`src/rtl/pps_seconds_ctrl_pkg.sv`:
```
// Shared types and constants for the PPS-aligned seconds sequencer.
// Latency: n/a (declarations only).
// Backpressure: n/a.
// Contents: state encoding, counter widths, saturating tick increment helper.
package pps_ctrl_pkg;

  localparam int SEC_W  = 32;
  localparam int TICK_W = 32;

  typedef enum logic [1:0] {
    IDLE  = 2'd0,
    ARMED = 2'd1,
    RUN   = 2'd2
  } state_e;

  // Tick counter never wraps: a dead PPS must not make ticks look in-window again.
  function automatic logic [TICK_W-1:0] sat_inc(input logic [TICK_W-1:0] v);
    return (&v) ? v : v + 1'b1;
  endfunction

endpackage

```
`src/rtl/pps_seconds_ctrl_if.sv`:
```
// Control/status bundle between software-side logic and the seconds sequencer.
// Latency: n/a (wires only).
// Backpressure: none; all signals are levels or single-cycle strobes.
// Ports: master drives pps_in/arm/load_val and observes seconds/ticks/state/flags;
//        slave is the sequencer side.
interface pps_seconds_ctrl_if;
  import pps_ctrl_pkg::*;

  logic              pps_in;
  logic              arm;
  logic [SEC_W-1:0]  load_val;
  logic [SEC_W-1:0]  seconds;
  logic [TICK_W-1:0] ticks;
  logic [1:0]        state;
  logic              pps_missed;
  logic              pps_early;

  modport master (
    output pps_in, arm, load_val,
    input  seconds, ticks, state, pps_missed, pps_early
  );

  modport slave (
    input  pps_in, arm, load_val,
    output seconds, ticks, state, pps_missed, pps_early
  );

endinterface

```
`src/rtl/pps_seconds_ctrl_sync.sv`:
```
// 2-FF synchronizer plus rising-edge detect for an asynchronous strobe.
// Latency: evt is high in the 3rd clk cycle after async_in rises (2 sync flops, then edge compare).
// Backpressure: none; evt is a one-cycle pulse per rising edge.
// Ports: clk, rst_n (async active-low), async_in (raw), evt (one-cycle pulse, flop-derived).
module pps_sync (
  input  logic clk,
  input  logic rst_n,
  input  logic async_in,
  output logic evt
);

  logic sync0;
  logic sync1;
  logic sync1_d;

  always_ff @(posedge clk or negedge rst_n) begin
    if (!rst_n) begin
      sync0   <= 1'b0;
      sync1   <= 1'b0;
      sync1_d <= 1'b0;
    end else begin
      sync0   <= async_in;
      sync1   <= sync0;
      sync1_d <= sync1;
    end
  end

  // Only flop outputs feed this gate, so it carries no path from async_in.
  assign evt = sync1 & ~sync1_d;

endmodule

```
`src/rtl/pps_seconds_ctrl.sv`:
```
// Seconds/tick sequencer aligned to external PPS under software arm control; flags early/missing edges.
// Latency: pps_in rise -> seconds/ticks update in 3 cycles; arm rise -> state ARMED in 2 cycles.
// Backpressure: none; edges are consumed or rejected in the cycle they are seen.
// Ports: user_clk, user_rst_n (async active-low), bus (slave: pps_in, arm, load_val in;
//        seconds, ticks, state, pps_missed, pps_early out, all registered).
// Build option: define PPS_HOLDOVER_EN to free-run seconds on a missing PPS instead of holding.
module pps_seconds_ctrl
  import pps_ctrl_pkg::*;
#(
  parameter int unsigned TICKS_PER_SEC = 200000000,
  parameter int unsigned TOL           = 1024
) (
  input  logic               user_clk,
  input  logic               user_rst_n,
  pps_seconds_ctrl_if.slave  bus
);

  // Earliest tick count at which an edge is accepted as on-time.
  localparam logic [TICK_W-1:0] EARLY_LIM = TICK_W'(TICKS_PER_SEC - TOL);
  // Expiry is decided one cycle ahead so pps_missed rises together with
  // ticks reaching TICKS_PER_SEC+TOL, and a holdover second lasts exactly
  // TICKS_PER_SEC+TOL cycles.
  localparam logic [TICK_W-1:0] EXPIRE_PRE = TICK_W'(TICKS_PER_SEC + TOL - 1);

  logic              pps_evt;
  logic              arm_d;
  logic              arm_evt;
  state_e            state_q;
  logic [SEC_W-1:0]  seconds_q;
  logic [TICK_W-1:0] ticks_q;
  logic              missed_q;
  logic              early_q;

  pps_sync u_pps_sync (
    .clk      (user_clk),
    .rst_n    (user_rst_n),
    .async_in (bus.pps_in),
    .evt      (pps_evt)
  );

  always_ff @(posedge user_clk or negedge user_rst_n) begin
    if (!user_rst_n) begin
      arm_d     <= 1'b0;
      arm_evt   <= 1'b0;
      state_q   <= IDLE;
      seconds_q <= '0;
      ticks_q   <= '0;
      missed_q  <= 1'b0;
      early_q   <= 1'b0;
    end else begin
      arm_d   <= bus.arm;
      arm_evt <= bus.arm & ~arm_d;

      if (arm_evt) begin
        // Re-arm beats any coincident PPS edge; counters hold.
        state_q  <= ARMED;
        missed_q <= 1'b0;
        early_q  <= 1'b0;
      end else begin
        case (state_q)
          IDLE: begin
          end
          ARMED: begin
            if (pps_evt) begin
              seconds_q <= bus.load_val;
              ticks_q   <= '0;
              state_q   <= RUN;
            end
          end
          RUN: begin
            // Past expiry ticks keeps counting upward, so any later edge
            // lands above EARLY_LIM and is accepted unconditionally.
            if (pps_evt && (ticks_q >= EARLY_LIM)) begin
              seconds_q <= seconds_q + 1'b1;
              ticks_q   <= '0;
            end else begin
              if (pps_evt) begin
                early_q <= 1'b1;
              end
              if (ticks_q == EXPIRE_PRE) begin
                missed_q <= 1'b1;
`ifdef PPS_HOLDOVER_EN
                seconds_q <= seconds_q + 1'b1;
                ticks_q   <= '0;
`else
                ticks_q   <= sat_inc(ticks_q);
`endif
              end else begin
                ticks_q <= sat_inc(ticks_q);
              end
            end
          end
          default: state_q <= IDLE;
        endcase
      end
    end
  end

  assign bus.seconds    = seconds_q;
  assign bus.ticks      = ticks_q;
  assign bus.state      = state_q;
  assign bus.pps_missed = missed_q;
  assign bus.pps_early  = early_q;

endmodule

```
`src/flat_wrapper.sv`:
```
// flat-port wrapper written by rule: the top's interface ports become plain ports
module pps_seconds_ctrl_flat import pps_ctrl_pkg::*;
#(
  parameter int unsigned TICKS_PER_SEC = 200000000,
  parameter int unsigned TOL           = 1024
)
  (user_clk, user_rst_n, bus_pps_in, bus_arm, bus_load_val, bus_seconds, bus_ticks, bus_state, bus_pps_missed, bus_pps_early);
  pps_seconds_ctrl_if bus_i ();
  input  logic user_clk;
  input  logic user_rst_n;
  input wire logic [$bits(bus_i.pps_in)-1:0] bus_pps_in;
  input wire logic [$bits(bus_i.arm)-1:0] bus_arm;
  input wire logic [$bits(bus_i.load_val)-1:0] bus_load_val;
  output wire logic [$bits(bus_i.seconds)-1:0] bus_seconds;
  output wire logic [$bits(bus_i.ticks)-1:0] bus_ticks;
  output wire logic [$bits(bus_i.state)-1:0] bus_state;
  output wire logic [$bits(bus_i.pps_missed)-1:0] bus_pps_missed;
  output wire logic [$bits(bus_i.pps_early)-1:0] bus_pps_early;
  assign bus_i.pps_in = bus_pps_in;
  assign bus_i.arm = bus_arm;
  assign bus_i.load_val = bus_load_val;
  assign bus_seconds = bus_i.seconds;
  assign bus_ticks = bus_i.ticks;
  assign bus_state = bus_i.state;
  assign bus_pps_missed = bus_i.pps_missed;
  assign bus_pps_early = bus_i.pps_early;
  pps_seconds_ctrl #(.TICKS_PER_SEC(TICKS_PER_SEC), .TOL(TOL)) u_core (.user_clk(user_clk), .user_rst_n(user_rst_n), .bus(bus_i));
endmodule
```
`config.mk`:
```
export PLATFORM = asap7
export DESIGN_NAME = pps_seconds_ctrl_flat
export DESIGN_NICKNAME = d
export VERILOG_FILES = /design/src/rtl/pps_seconds_ctrl_pkg.sv /design/src/rtl/pps_seconds_ctrl_if.sv /design/src/rtl/pps_seconds_ctrl_sync.sv /design/src/rtl/pps_seconds_ctrl.sv /design/src/flat_wrapper.sv
export SDC_FILE = /design/constraint.sdc
export NUM_CORES = 1
export LEC_CHECK = 0
export CAP_MARGIN = 20
export CORE_MARGIN = 1.5
export CORE_UTILIZATION = 58
export CORNER = WC
export CTS_CLUSTER_DIAMETER = 25
export DETAILED_ROUTE_END_ITERATION = 6
export DONT_BUFFER_PORTS = 1
export GPL_TIMING_DRIVEN = 0
export PLACE_DENSITY = 0.79
export SLEW_MARGIN = 10
export SYNTH_ARGS = -nofsm -noshare
export SYNTH_HDL_FRONTEND = slang
export SYNTH_SLANG_ARGS = --single-unit
```
`constraint.sdc`:
```
# times in ps, capacitances in fF
create_clock -name user_clk -period 520 [get_ports user_clk]
set_input_delay 52 -clock user_clk [delete_from_list [all_inputs] [get_ports user_clk]]
set_output_delay 52 -clock user_clk [all_outputs]
set_load 1 [all_outputs]
```
# Yosys cells after proc, flatten, opt, wreduce, memory -nomap -nowiden
# Index checks and enable logic that the tools add are counted.
[op_classes]
order_cmp = 1
addsub = 2
bitwise = 5
eq_ne = 9
n_mux = 18
reduce_logical = 13
[ops]
columns = ["op", "n"]
rows = [
  ["$mux 32", 5],
  ["$pmux 32 s2", 2],
  ["$add 32x1->32 const B", 2],
  ["$eq 32x28->1 const B", 1],
  ["$ge 32x28->1 const B", 1],
  ["$reduce_and 32->1", 1],
  ["$mux 1", 8],
  ["$ne 2x1->1 const B", 4],
  ["$reduce_and 4->1", 2],
  ["$reduce_bool 2->1", 4],
  ["$reduce_and 3->1", 2],
  ["$mux 2", 2],
  ["$pmux 2 s2", 1],
  ["$ne 3x1->1 const B", 1],
  ["$ne 3x2->1 const B", 1],
  ["$not 1->1", 3],
  ["$and 1x1->1", 2],
  ["$eq 2x1->1 const B", 1],
  ["$eq 2x2->1 const B", 1],
  ["$logic_not 2->1", 1],
  ["$reduce_and 2->1", 1],
  ["$reduce_or 2->1", 1],
  ["$logic_and 1x1->1", 1],
]
[word_totals]
wordCells = 58
register_bits = 73

# Logic depth before layout (Yosys ltp)
# Gate-level depths: netlist of the first run.
[logic_depth]
ltp_word = 6
depth_mapped = 9
depth_no_buf = 7

# Cells and area by module
# Synthesis of the first run repeated with hierarchy kept, for this count alone.
[hier_totals]
cells_unflattened = 561
area_unflattened_um2 = 72.827
[modules_own_cells]
columns = ["mod", "n_inst", "seq_area_each_um2", "area_each_um2", "cells_each"]
rows = [
  ["pps_seconds_ctrl", 1, 26.536, 71.369, 554],
  ["pps_sync", 1, 1.137, 1.458, 7],
]

# Worst setup path before layout of the first run
# OpenSTA, ideal clock, no wires.
[synth_path]
kind = "flip-flop to flip-flop"
start = "register u_core.seconds_q[8] (netlist: u_core.bus.seconds[8])"
end = "register u_core.seconds_q[27] (netlist: u_core.bus.seconds[27])"
setup_slack_ps = -17.7
arrival_time_ps = 497.6
n_path_buf = 2
required_time_ps = 479.9
path_stages_with_launch = 9
synth_period_minus_slack_ps = 537.7
cell_sequence = "DFFASRHQNx1 -> OR5x1 -> OR5x1 -> BUFx3 -> OR4x1 -> BUFx6f -> OR3x1 -> AO21x1 -> AOI22x1"
[synth_via]
elab_chain_cells = 3
[synth_rtl]
columns = ["item", "line", "source"]
rows = [
  ["start: declaration", "pps_seconds_ctrl.sv:29", "logic [SEC_W-1:0] seconds_q;"],
  ["start signal: assignment", "pps_seconds_ctrl.sv:65", "seconds_q <= bus.load_val;"],
  ["start signal: assignment", "pps_seconds_ctrl.sv:74", "seconds_q <= seconds_q + 1'b1;"],
  ["$add 32x1->32", "pps_seconds_ctrl.sv:74", ""],
  ["$mux 32", "pps_seconds_ctrl.sv:73", "if (pps_evt && (ticks_q >= EARLY_LIM)) begin"],
  ["$pmux 32 s2", "pps_seconds_ctrl.sv:60", "case (state_q)"],
]
# No other way between the ends. The select of a mux whose other input is x is not followed.
# A chain may end at the register's enable or synchronous reset.

# Worst setup path in the final report of the first run
[layout_path]
start = "register u_core.ticks_q[23] (netlist: u_core.bus.ticks[23])"
end = "register u_core.seconds_q[18] (netlist: u_core.bus.seconds[18])"
[layout_via]
elab_chain_cells = 4
[layout_rtl]
columns = ["item", "line", "source"]
rows = [
  ["start: declaration", "pps_seconds_ctrl.sv:30", "logic [TICK_W-1:0] ticks_q;"],
  ["start signal: assignment", "pps_seconds_ctrl.sv:86", "ticks_q <= sat_inc(ticks_q);"],
  ["start signal: assignment", "pps_seconds_ctrl.sv:89", "ticks_q <= sat_inc(ticks_q);"],
  ["$ge 32x28->1", "pps_seconds_ctrl.sv:73", ""],
  ["$logic_and 1x1->1", "pps_seconds_ctrl.sv:73", ""],
  ["$ne 2x1->1 (no source line)", "--", ""],
  ["$reduce_and 4->1 (no source line)", "--", ""],
]
# No other way between the ends.

==> out/qor.yml, run 1 <==
outcome: "finished with violations"
violations: "negative setup slack"
drive_gt1_share_pct: 34.94
whs_ps: 2.660
die_x_um: 13.85
path_clk_slew_ps: 35
cp_max_fo: 10
cts_root_buf: "BUFx4"
fp.dieH_um: 13.85
synthSimpleGateAreaFrac_pct: 24.64
routed-via-count: 6327
nFillCells: 531
synth-adder-area-share_pct: 0
grt_use_total_pct: 11.73
die-area_um2: 191.9
wl_per_cell_um: 2.388
initial_utilization_pct: 60.09
max_freq_ghz: 1.833
final_max_slew_viol_count: 0
r2r_end: "u_core.bus.seconds[18]"
ctsHtreeMaxLevel: 3
viasPerCell: 7.669
clk_latency_ps: 94
endpoint_kind: "flip-flop"
rsz0062_at_grt: "true"
cp.required_ps: 579
power_switching_uw: 157.3
syn-cell-area_um2: 68.34
synthCells: 527
p_leak_nw: 976.1
timing.rr.start: "u_core.bus.ticks[23]"
finalClockSkew_ps: 7.352
grt_overflow: 0
grt_pass1_wl_mm: 2.921
ys_ff_latch: 73
portBuffers: 0
cellPowerDensity_nw_per_um2: 4878
max_stage_delay_ps: 119
p_int_uw: 266.4
slowest_stage: "DFFASRHQNx1"
ant_nets: 0
yosys_warnings: 1
io-pin-count: 104
dp_hpwl_mm: 1.307
clk_path_buf_depth: 2
period_share_pct: 104.9
core_area_um2: 113.7
min_period_ps: 545.5
p_seq_share_pct: 41.5
place.gp.congestion: 0.5540
ir_drop_uv: 3842
yosysTopAreaCellShare_pct: 40.49
setup_viol: 56
synth_comb_area_leader: "compound AO/OA/AOI/OAI gates"
synth-xor-area-share_pct: 0.2347
tns_ps: -714.6
drtIter0Drc: 169
cp-start-kind: "flip-flop"
final_cells: 825
ys_seq_area_share_pct: 40.49
utilization_pct: 76.55
nNetsFinal: 779
path_buf_inv: 2
synth-compound-area-share_pct: 25.30
fin_ws_ps: -25.47
clock_sinks: 73
synth.distinct_cells: 33
drt-pass1-iter-count: 4
cp.arrival_ps: 604
worst_pin_slew_ps: 147.8
cpLargestDelayFamily: "simple AND/OR/NAND/NOR gates"
area_growth_pct: 27.40
dp.cells: 677
cts_made_buffers: 9
rows: 39
remaining_drc_errors: 0
ff2ff_path_depth: 8
mostFrequentLayoutCells: "BUFx2, INVx1, DFFASRHQNx1, TIEHIx1, AO21x1"
hold_path_class: "in -> async"
power_frac_clock_pct: 22.1
crit_chain: "OR3x1 -> OR3x1 -> OR5x1 -> AO21x1 -> BUFx6f -> BUFx12f -> OR3x1 -> AOI22x1"
reg2reg_setup_slack_ps: -25
diodes: 0
slew_headroom_pct: 53.81
wl_mm: 1.970
grt_pass1_vias: 5679
layout_commonest_cell: "BUFx2"
worstSetupPathType: "reg -> reg"
synth_top_cell_by_area: "DFFASRHQNx1"
syn_area_per_cell_um2: 0.1297
cp_common_cell: "OR3x1"
cts_tree: "built"
grt_start_max_net_pins: 74
hold_viol: 0
synth.area.top_cells: "DFFASRHQNx1, AO21x1, INVx1"
combPwrFrac_pct: 36.4
max_cap_viol_count: 0
swShare_pct: 37.03
## stage by stage
| stage | cell area, um2 | total power [mW] | setup slack [ps] |
|---|---|---|---|
| global placement | 74.39 | 0.3018 | -60.80 |
| finish | 87.06 | 0.4247 | -25.47 |
| floorplan | 72.11 | 0.2831 | -17.66 |
| detailed placement | 74.39 | 0.3046 | -66.82 |
| CTS | 84.46 | 0.4130 | -24.06 |
| global route | 87.06 | 0.4398 | -33.50 |
## registers in the layout, summed over array words and instances (netlist names)
register,count
u_core.arm_evt,1
u_core.u_pps_sync.sync1_d,1
u_core.bus.ticks,32
u_core.bus.pps_missed,1
u_core.arm_d,1
u_core.bus.pps_early,1
u_core.bus.state,2
u_core.u_pps_sync.sync0,1
u_core.bus.seconds,32
u_core.u_pps_sync.sync1,1
## timing repair
action | CTS | global route
endpoints found under the hold margin | 105 | 2
setup buffers | 60 | 26
gates cloned | 1 | 3
hold buffers | 45 | 2
pin swaps | 23 | 24
endpoints found under the setup margin | 65 | 63
## worst max path at each step
stage	start	endpoint	slack [ps]	depth (start not counted)
detailed placement	u_core.bus.ticks[11]	u_core.bus.seconds[28]	-67	6
CTS	u_core.bus.seconds[9]	u_core.bus.seconds[27]	-24	8
global placement	u_core.bus.ticks[11]	u_core.bus.seconds[28]	-61	6
finish	u_core.bus.ticks[23]	u_core.bus.seconds[18]	-25	8
floorplan	u_core.bus.seconds[8]	u_core.bus.seconds[27]	-18	8
global route	u_core.bus.ticks[25]	u_core.bus.seconds[18]	-34	8
## Yosys cell counts
master,number
NOR2x1,23
BUFx2,22
OA211x2,6
AO32x1,12
OR2x2,17
INVx2,3
AO22x1,12
AND2x2,13
BUFx6f,3
AO221x1,2
AND5x1,7
AND4x1,14
NAND3x1,1
AO31x2,1
DFFASRHQNx1,73
AOI21x1,9
OR5x1,11
AO21x1,64
OA22x2,1
TIEHIx1,1
NAND2x1,10
INVx1,78
OAI21x1,13
XNOR2x2,1
AND3x1,17
OA222x2,1
AOI22x1,9
OR3x1,38
OAI22x1,3
OR4x1,23
NOR3x1,3
BUFx3,8
OA21x2,28
## layer usage
layer | track usage, % | routed length (um)
M7 | 0 | 0
M6 | 0 | 0
M5 | 4.402 | 99
M4 | 4.228 | 301
M3 | 25.33 | 1011
M2 | 23.17 | 559
## worst register-to-register path: cells and delay by family, from the launching register on
family	cells	stage delay, ps
AO/OA/AOI/OAI	2	67
buffers and inverters	2	69
flip-flops	1	119
AND/OR/NAND/NOR	4	256
## power by group through the flow
| stage | logic (mW) | clock network, mW | registers (mW) |
|---|---|---|---|
| global route | 0.163 | 0.0983 | 0.179 |
| detailed placement | 0.119 | 0 | 0.185 |
| floorplan | 0.104 | 0 | 0.179 |
| finish | 0.155 | 0.0938 | 0.176 |
| global placement | 0.118 | 0 | 0.184 |
| CTS | 0.143 | 0.0932 | 0.177 |
## final cells by class
| type | count | area, um2 | share of cell area, % |
|---|---|---|---|
| plain buffers | 29 | 3.222 | 3.701 |
| clock buffers | 14 | 1.750 | 2.010 |
| clock inverters | 1 | 0.07290 | 0.08374 |
| inverters | 81 | 3.616 | 4.153 |
| multi-input cells | 339 | 34.48 | 39.61 |
| flip-flops and latches | 73 | 27.67 | 31.79 |
| well taps | 78 | 2.274 | 2.613 |
| tie cells | 73 | 3.193 | 3.668 |
| repair buffers | 137 | 10.77 | 12.38 |
## cells by family after synthesis
logic type                count (synthesis)
buffers and inverters                   114
AOI/OAI and AO/OA                       161
other                                     1
and+or+nand+nor                         177
DFF                                      73
xor gates and xnor gates                  1
Note: power is estimated with default switching activity, not from simulation.
==> inputs of run 2 (changes only) <==
CORE_UTILIZATION = 60   (was 58)
CTS_CLUSTER_SIZE = 16   (was unset)
PLACE_DENSITY = 0.78   (was 0.79)
clock period = 560 ps   (was 520 ps; I/O delays follow)
==> run 2 against run 1 <==
Compared with the run above:
- the flow now finishes without violations
- worst hold slack better by 5.3 ps
- critical path depth down 2
- critical path type unchanged
- cell count down 4.8%
- routed wire length down 5.4%
- clock power down 19%
- non-clock buffer count down 37
- clock-buffer cell count down 2
- global-route usage about the same
- critical endpoint is now u_core.bus.seconds[28]
==> out/qor.yml, run 2 (synthesis gave the netlist of run 1 again) <==
outcome: "complete, no violations"
hold_path_class: "in -> reg"
final_max_slew_viol_count: 0
endpoint_kind: "flip-flop"
remaining_drc_errors: 0
power_uw: 373.7
diodes: 0
clock_sinks: 73
place.gp.congestion: 0.5395
dp_hpwl_mm: 1.324
grt_pass1_wl_mm: 2.783
wl_per_cell_um: 2.375
routed-via-count: 6162
dp.cells: 677
place_area_um2: 73.76
fp.dieH_um: 13.67
rsz0062_at_grt: "true"
mostFrequentLayoutCells: "BUFx2, INVx1, DFFASRHQNx1, TIEHIx1, AO21x1"
hold_viol: 0
cts_root_buf: "BUFx4"
rows: 39
clk_latency_ps: 92
cellPowerDensity_nw_per_um2: 4522
tns_ps: 0
ctsHtreeMaxLevel: 3
grt_use_total_pct: 11.76
setup_viol: 0
grt_overflow: 0
slew_headroom_pct: 52.92
worst_pin_slew_ps: 150.6
cp.arrival_ps: 622
clk_path_buf_depth: 2
area_growth_pct: 20.95
viasPerCell: 7.850
ant_nets: 0
min_period_ps: 558.2
worstSetupPathType: "reg -> reg"
portBuffers: 0
drtIter0Drc: 183
drt-pass1-iter-count: 4
layout_commonest_cell: "BUFx2"
cp.required_ps: 624
nNetsFinal: 742
fin_area_um2: 82.65
p_leak_nw: 850.2
max_freq_ghz: 1.792
max_cap_viol_count: 0
cts_made_buffers: 9
cp-start-kind: "flip-flop"
initial_utilization_pct: 61.00
io-pin-count: 104
wl_mm: 1.864
finalClockSkew_ps: 5.763
path_clk_slew_ps: 34
cp_max_fo: 10
period_share_pct: 99.67
die_x_um: 13.67
die-area_um2: 186.9
ir_drop_uv: 3383
grt_pass1_vias: 5506
drive_gt1_share_pct: 30.55
cts_tree: "built"
grt_start_max_net_pins: 74
core_area_um2: 112.0
final_cells: 785
## run 2: cell types whose count changed in the layout (fill, tap and decap cells not counted), moves of 2 or more
cell     before  now
BUFx3        19   14
BUFx2       129  108
BUFx8         3    1
BUFx4f        1    3
BUFx6f       15    4
BUFx12f       2    0
## run 2: path summary, 6_finish.rpt
kind	to	slack, ps	start	cells past startpoint
max in group asynchronous	u_core.bus.ticks[4]	483	user_rst_n	3
min	u_core.bus.seconds[20]	8	bus_load_val[20]	2
max	u_core.bus.seconds[28]	2	u_core.bus.ticks[13]	6
max reg2reg	u_core.bus.seconds[28]	2	u_core.bus.ticks[13]	6
min in group asynchronous	u_core.bus.seconds[4]	24	user_rst_n	3
min reg2reg	u_core.u_pps_sync.sync1	71	u_core.u_pps_sync.sync0	1
## run 2: area by class of cell
type,count,area [um2]
Clock buffer,12,1.400
Multi-Input combinational cell,339,34.38
Sequential cell,73,27.67
Timing Repair Buffer,96,7.188
Buffer,33,2.945
Fill cell,593,29.36
Tie cell,73,3.193
Tap cell,78,2.274
Inverter,81,3.601
## run 2: worst max-delay path: stages (launching register included)
cell and delay, ps:
DFFASRHQNx1 114, OR5x1 80, AO21x1 40, OR5x1 94
AOI21x1 75, BUFx3 78, OA21x2 46
## run 2: stage by stage
stage	utilization, %	setup slack [ps]	hold WS (ps)
2_1_floorplan	-	22.34	27.75
3_3_place_gp	65.85	-18.82	30.05
3_5_place_dp	65.85	-24.00	29.61
4_1_cts	71.68	0.4532	0.1309
5_1_grt	73.79	-4.961	2.280
6_report	73.79	1.835	7.955
## run 2: where the power goes
group          switching, mW  leakage, nW  internal, mW
registers             0.0305          158         0.135
logic                 0.0726          668        0.0596
clock network         0.0400         24.3        0.0357
## run 2: what timing repair did
action                                  CTS  global route
cloned                                    0             1
setup buffers                            23            26
hold buffers                             44             2
endpoints found under the setup margin   41            46
hold endpoints to repair                104             2
pin swaps                                 0            11
## run 2: per-layer routing
| metal | track usage (%) | wire [um] |
|---|---|---|
| M7 | 0 | 0 |
| M6 | 0 | 0 |
| M5 | 4.278 | 97 |
| M4 | 3.665 | 250 |
| M3 | 25.95 | 967 |
| M2 | 23.29 | 549 |
==> inputs of run 3 (changes only) <==
CELL_PAD_IN_SITES_DETAIL_PLACEMENT = 0   (was unset)
CELL_PAD_IN_SITES_GLOBAL_PLACEMENT = 1   (was unset)
CORE_UTILIZATION = 51   (was 60)
CTS_BUF_LIST = BUFx4_ASAP7_75t_R   (was unset)
PLACE_DENSITY = unset   (was 0.78)
PLACE_DENSITY_LB_ADDON = 0.1   (was unset)
==> run 3 against run 2 <==
Compared with the run above:
- routed wire length is 0.32% lower
- flip-flop and latch count stayed put
- sequential power hardly changed
- clock skew is 0.72 ps higher
- clock-buffer cell count stayed put
- via count is 2.3% lower
==> out/qor.yml, run 3 (synthesis gave the netlist of run 1 again) <==
ctsHtreeMaxLevel: 3
outcome: "complete, no violations"
routed-via-count: 6018
fp.dieH_um: 14.58
whs_ps: 7.364
min_period_ps: 554.3
power_switching_uw: 144.0
combPwrFrac_pct: 35.5
cpLargestDelayFamily: "simple AND/OR/NAND/NOR gates"
nFillCells: 746
rsz0062_at_grt: "true"
cp-start-kind: "flip-flop"
wl_mm: 1.858
period_share_pct: 98.99
io-pin-count: 104
wl_per_cell_um: 2.343
grt_use_total_pct: 10.45
max_stage_delay_ps: 103
drive_gt1_share_pct: 30.89
initial_utilization_pct: 52.15
cp_common_cell: "BUFx3"
ir_drop_uv: 1732
cts_made_buffers: 9
die-area_um2: 212.4
grt_start_max_net_pins: 74
nNetsFinal: 740
p_seq_share_pct: 44.4
grt_overflow: 0
power_uw: 370.6
fin_area_um2: 82.73
area_growth_pct: 21.06
ant_nets: 0
max_freq_ghz: 1.804
p_leak_nw: 844.4
place.gp.congestion: 0.5316
core_area_um2: 131.0
die_x_um: 14.58
drtIter0Drc: 127
portBuffers: 0
hold_path_class: "in -> async"
worst_pin_slew_ps: 191.5
grt_pass1_vias: 5343
finalClockSkew_ps: 6.487
remaining_drc_errors: 0
diodes: 0
path_buf_inv: 3
slew_headroom_pct: 40.17
max_cap_viol_count: 0
drt-pass1-iter-count: 5
viasPerCell: 7.589
layout_commonest_cell: "BUFx2"
dp_hpwl_mm: 1.337
endpoint_kind: "flip-flop"
setup_viol: 0
final_max_slew_viol_count: 0
cp.required_ps: 649
mostFrequentLayoutCells: "BUFx2, INVx1, DFFASRHQNx1, TIEHIx1, AO21x1"
path_clk_slew_ps: 36
rows: 42
grt_pass1_wl_mm: 2.801
clk_latency_ps: 94
cts_tree: "built"
place_area_um2: 73.94
cp_max_fo: 10
cp.arrival_ps: 644
cellPowerDensity_nw_per_um2: 4480
p_int_uw: 225.8
swShare_pct: 38.86
clk_path_buf_depth: 2
cts_root_buf: "BUFx4"
slowest_stage: "DFFASRHQNx1"
worstSetupPathType: "reg -> reg"
clock_sinks: 73
hold_viol: 0
crit_chain: "BUFx3 -> OR5x1 -> OR3x1 -> OR4x1 -> AND4x2 -> BUFx3 -> AO32x1 -> BUFx2"
power_frac_clock_pct: 20.1
[run 3: cell count changes in the layout (fill, tap and decap cells not counted)]
cell / change
BUFx2: -3
BUFx4: +3
INVx2: +3
BUFx10: -2
BUFx3: +2
BUFx4f: -2
AO21x1: -1
AO21x2: +1
INVx4: +1
[run 3: final timing paths]
| kind | from | depth (start not counted) | slack, ps | end |
|---|---|---|---|---|
| min in group user_clk | bus_load_val[19] | 4 | 13 | u_core.bus.seconds[19] |
| min | user_rst_n | 3 | 7 | u_core.bus.seconds[17] |
| max reg2reg | u_core.bus.ticks[25] | 8 | 6 | u_core.bus.ticks[2] |
| min reg2reg | u_core.u_pps_sync.sync0 | 1 | 68 | u_core.u_pps_sync.sync1 |
| max | u_core.bus.ticks[25] | 8 | 6 | u_core.bus.ticks[2] |
| max in group asynchronous | user_rst_n | 3 | 476 | u_core.bus.seconds[0] |
[run 3: worst reg2reg max path, stage by stage, from the launching register on]
cell and delay (ps):
DFFASRHQNx1 103, BUFx3 39, OR5x1 91, OR3x1 56
OR4x1 80, AND4x2 50, BUFx3 47, AO32x1 55
BUFx2 29
[run 3: final cells by class]
type,count,area (um2),share of cell area (%)
plain buffers,33,2.887,3.490
clock buffers,12,1.225,1.480
clock inverters,4,0.2624,0.3172
inverters,81,3.601,4.353
multi-input cells,339,34.39,41.58
flip-flops and latches,73,27.67,33.45
well taps,84,2.449,2.961
tie cells,73,3.193,3.860
repair buffers,94,7.042,8.513
[run 3: repair_timing]
action | in CTS | in global routing
hold buffers | 46 | 1
setup endpoints to repair | 50 | 50
hold endpoints to repair | 106 | 7
setup buffers | 23 | 23
cloned | 0 | 1
pin swaps | 0 | 7
[run 3: metrics by stage]
step | setup slack [ps] | instances | utilization (%) | TNS, ps
6_report | 5.655 | 793 | 63.13 | 0
5_1_grt | -3.865 | 793 | 63.13 | -10.36
4_1_cts | 1.254 | 768 | 61.59 | 0
3_5_place_dp | -30.39 | 683 | 56.42 | -233.4
3_3_place_gp | -29.90 | 683 | 56.42 | -197.4
2_1_floorplan | 22.34 | 599 | - | 0
[run 3: power by group through the flow]
| stage | clock [mW] | combinational (mW) | sequential, mW |
|---|---|---|---|
| floorplan | 0 | 0.0946 | 0.166 |
| global placement | 0 | 0.108 | 0.171 |
| detailed placement | 0 | 0.109 | 0.172 |
| CTS | 0.0753 | 0.131 | 0.164 |
| global route | 0.0784 | 0.139 | 0.167 |
| finish | 0.0746 | 0.131 | 0.165 |
[run 3: per-layer routing]
| layer | GRT usage, % | wire, um | share of wire [%] | vias to the layer above |
|---|---|---|---|---|
| M3 | 22.36 | 938 | 50 | 474 |
| M5 | 3.282 | 76 | 4.1 | 2 |
| M1 | - | - | - | 2161 |
| M2 | 21.94 | 609 | 33 | 3306 |
| M7 | 0 | 0 | 0 | - |
| M6 | 0 | 2 | 0.11 | 0 |
| M4 | 3.238 | 231 | 12 | 75 |
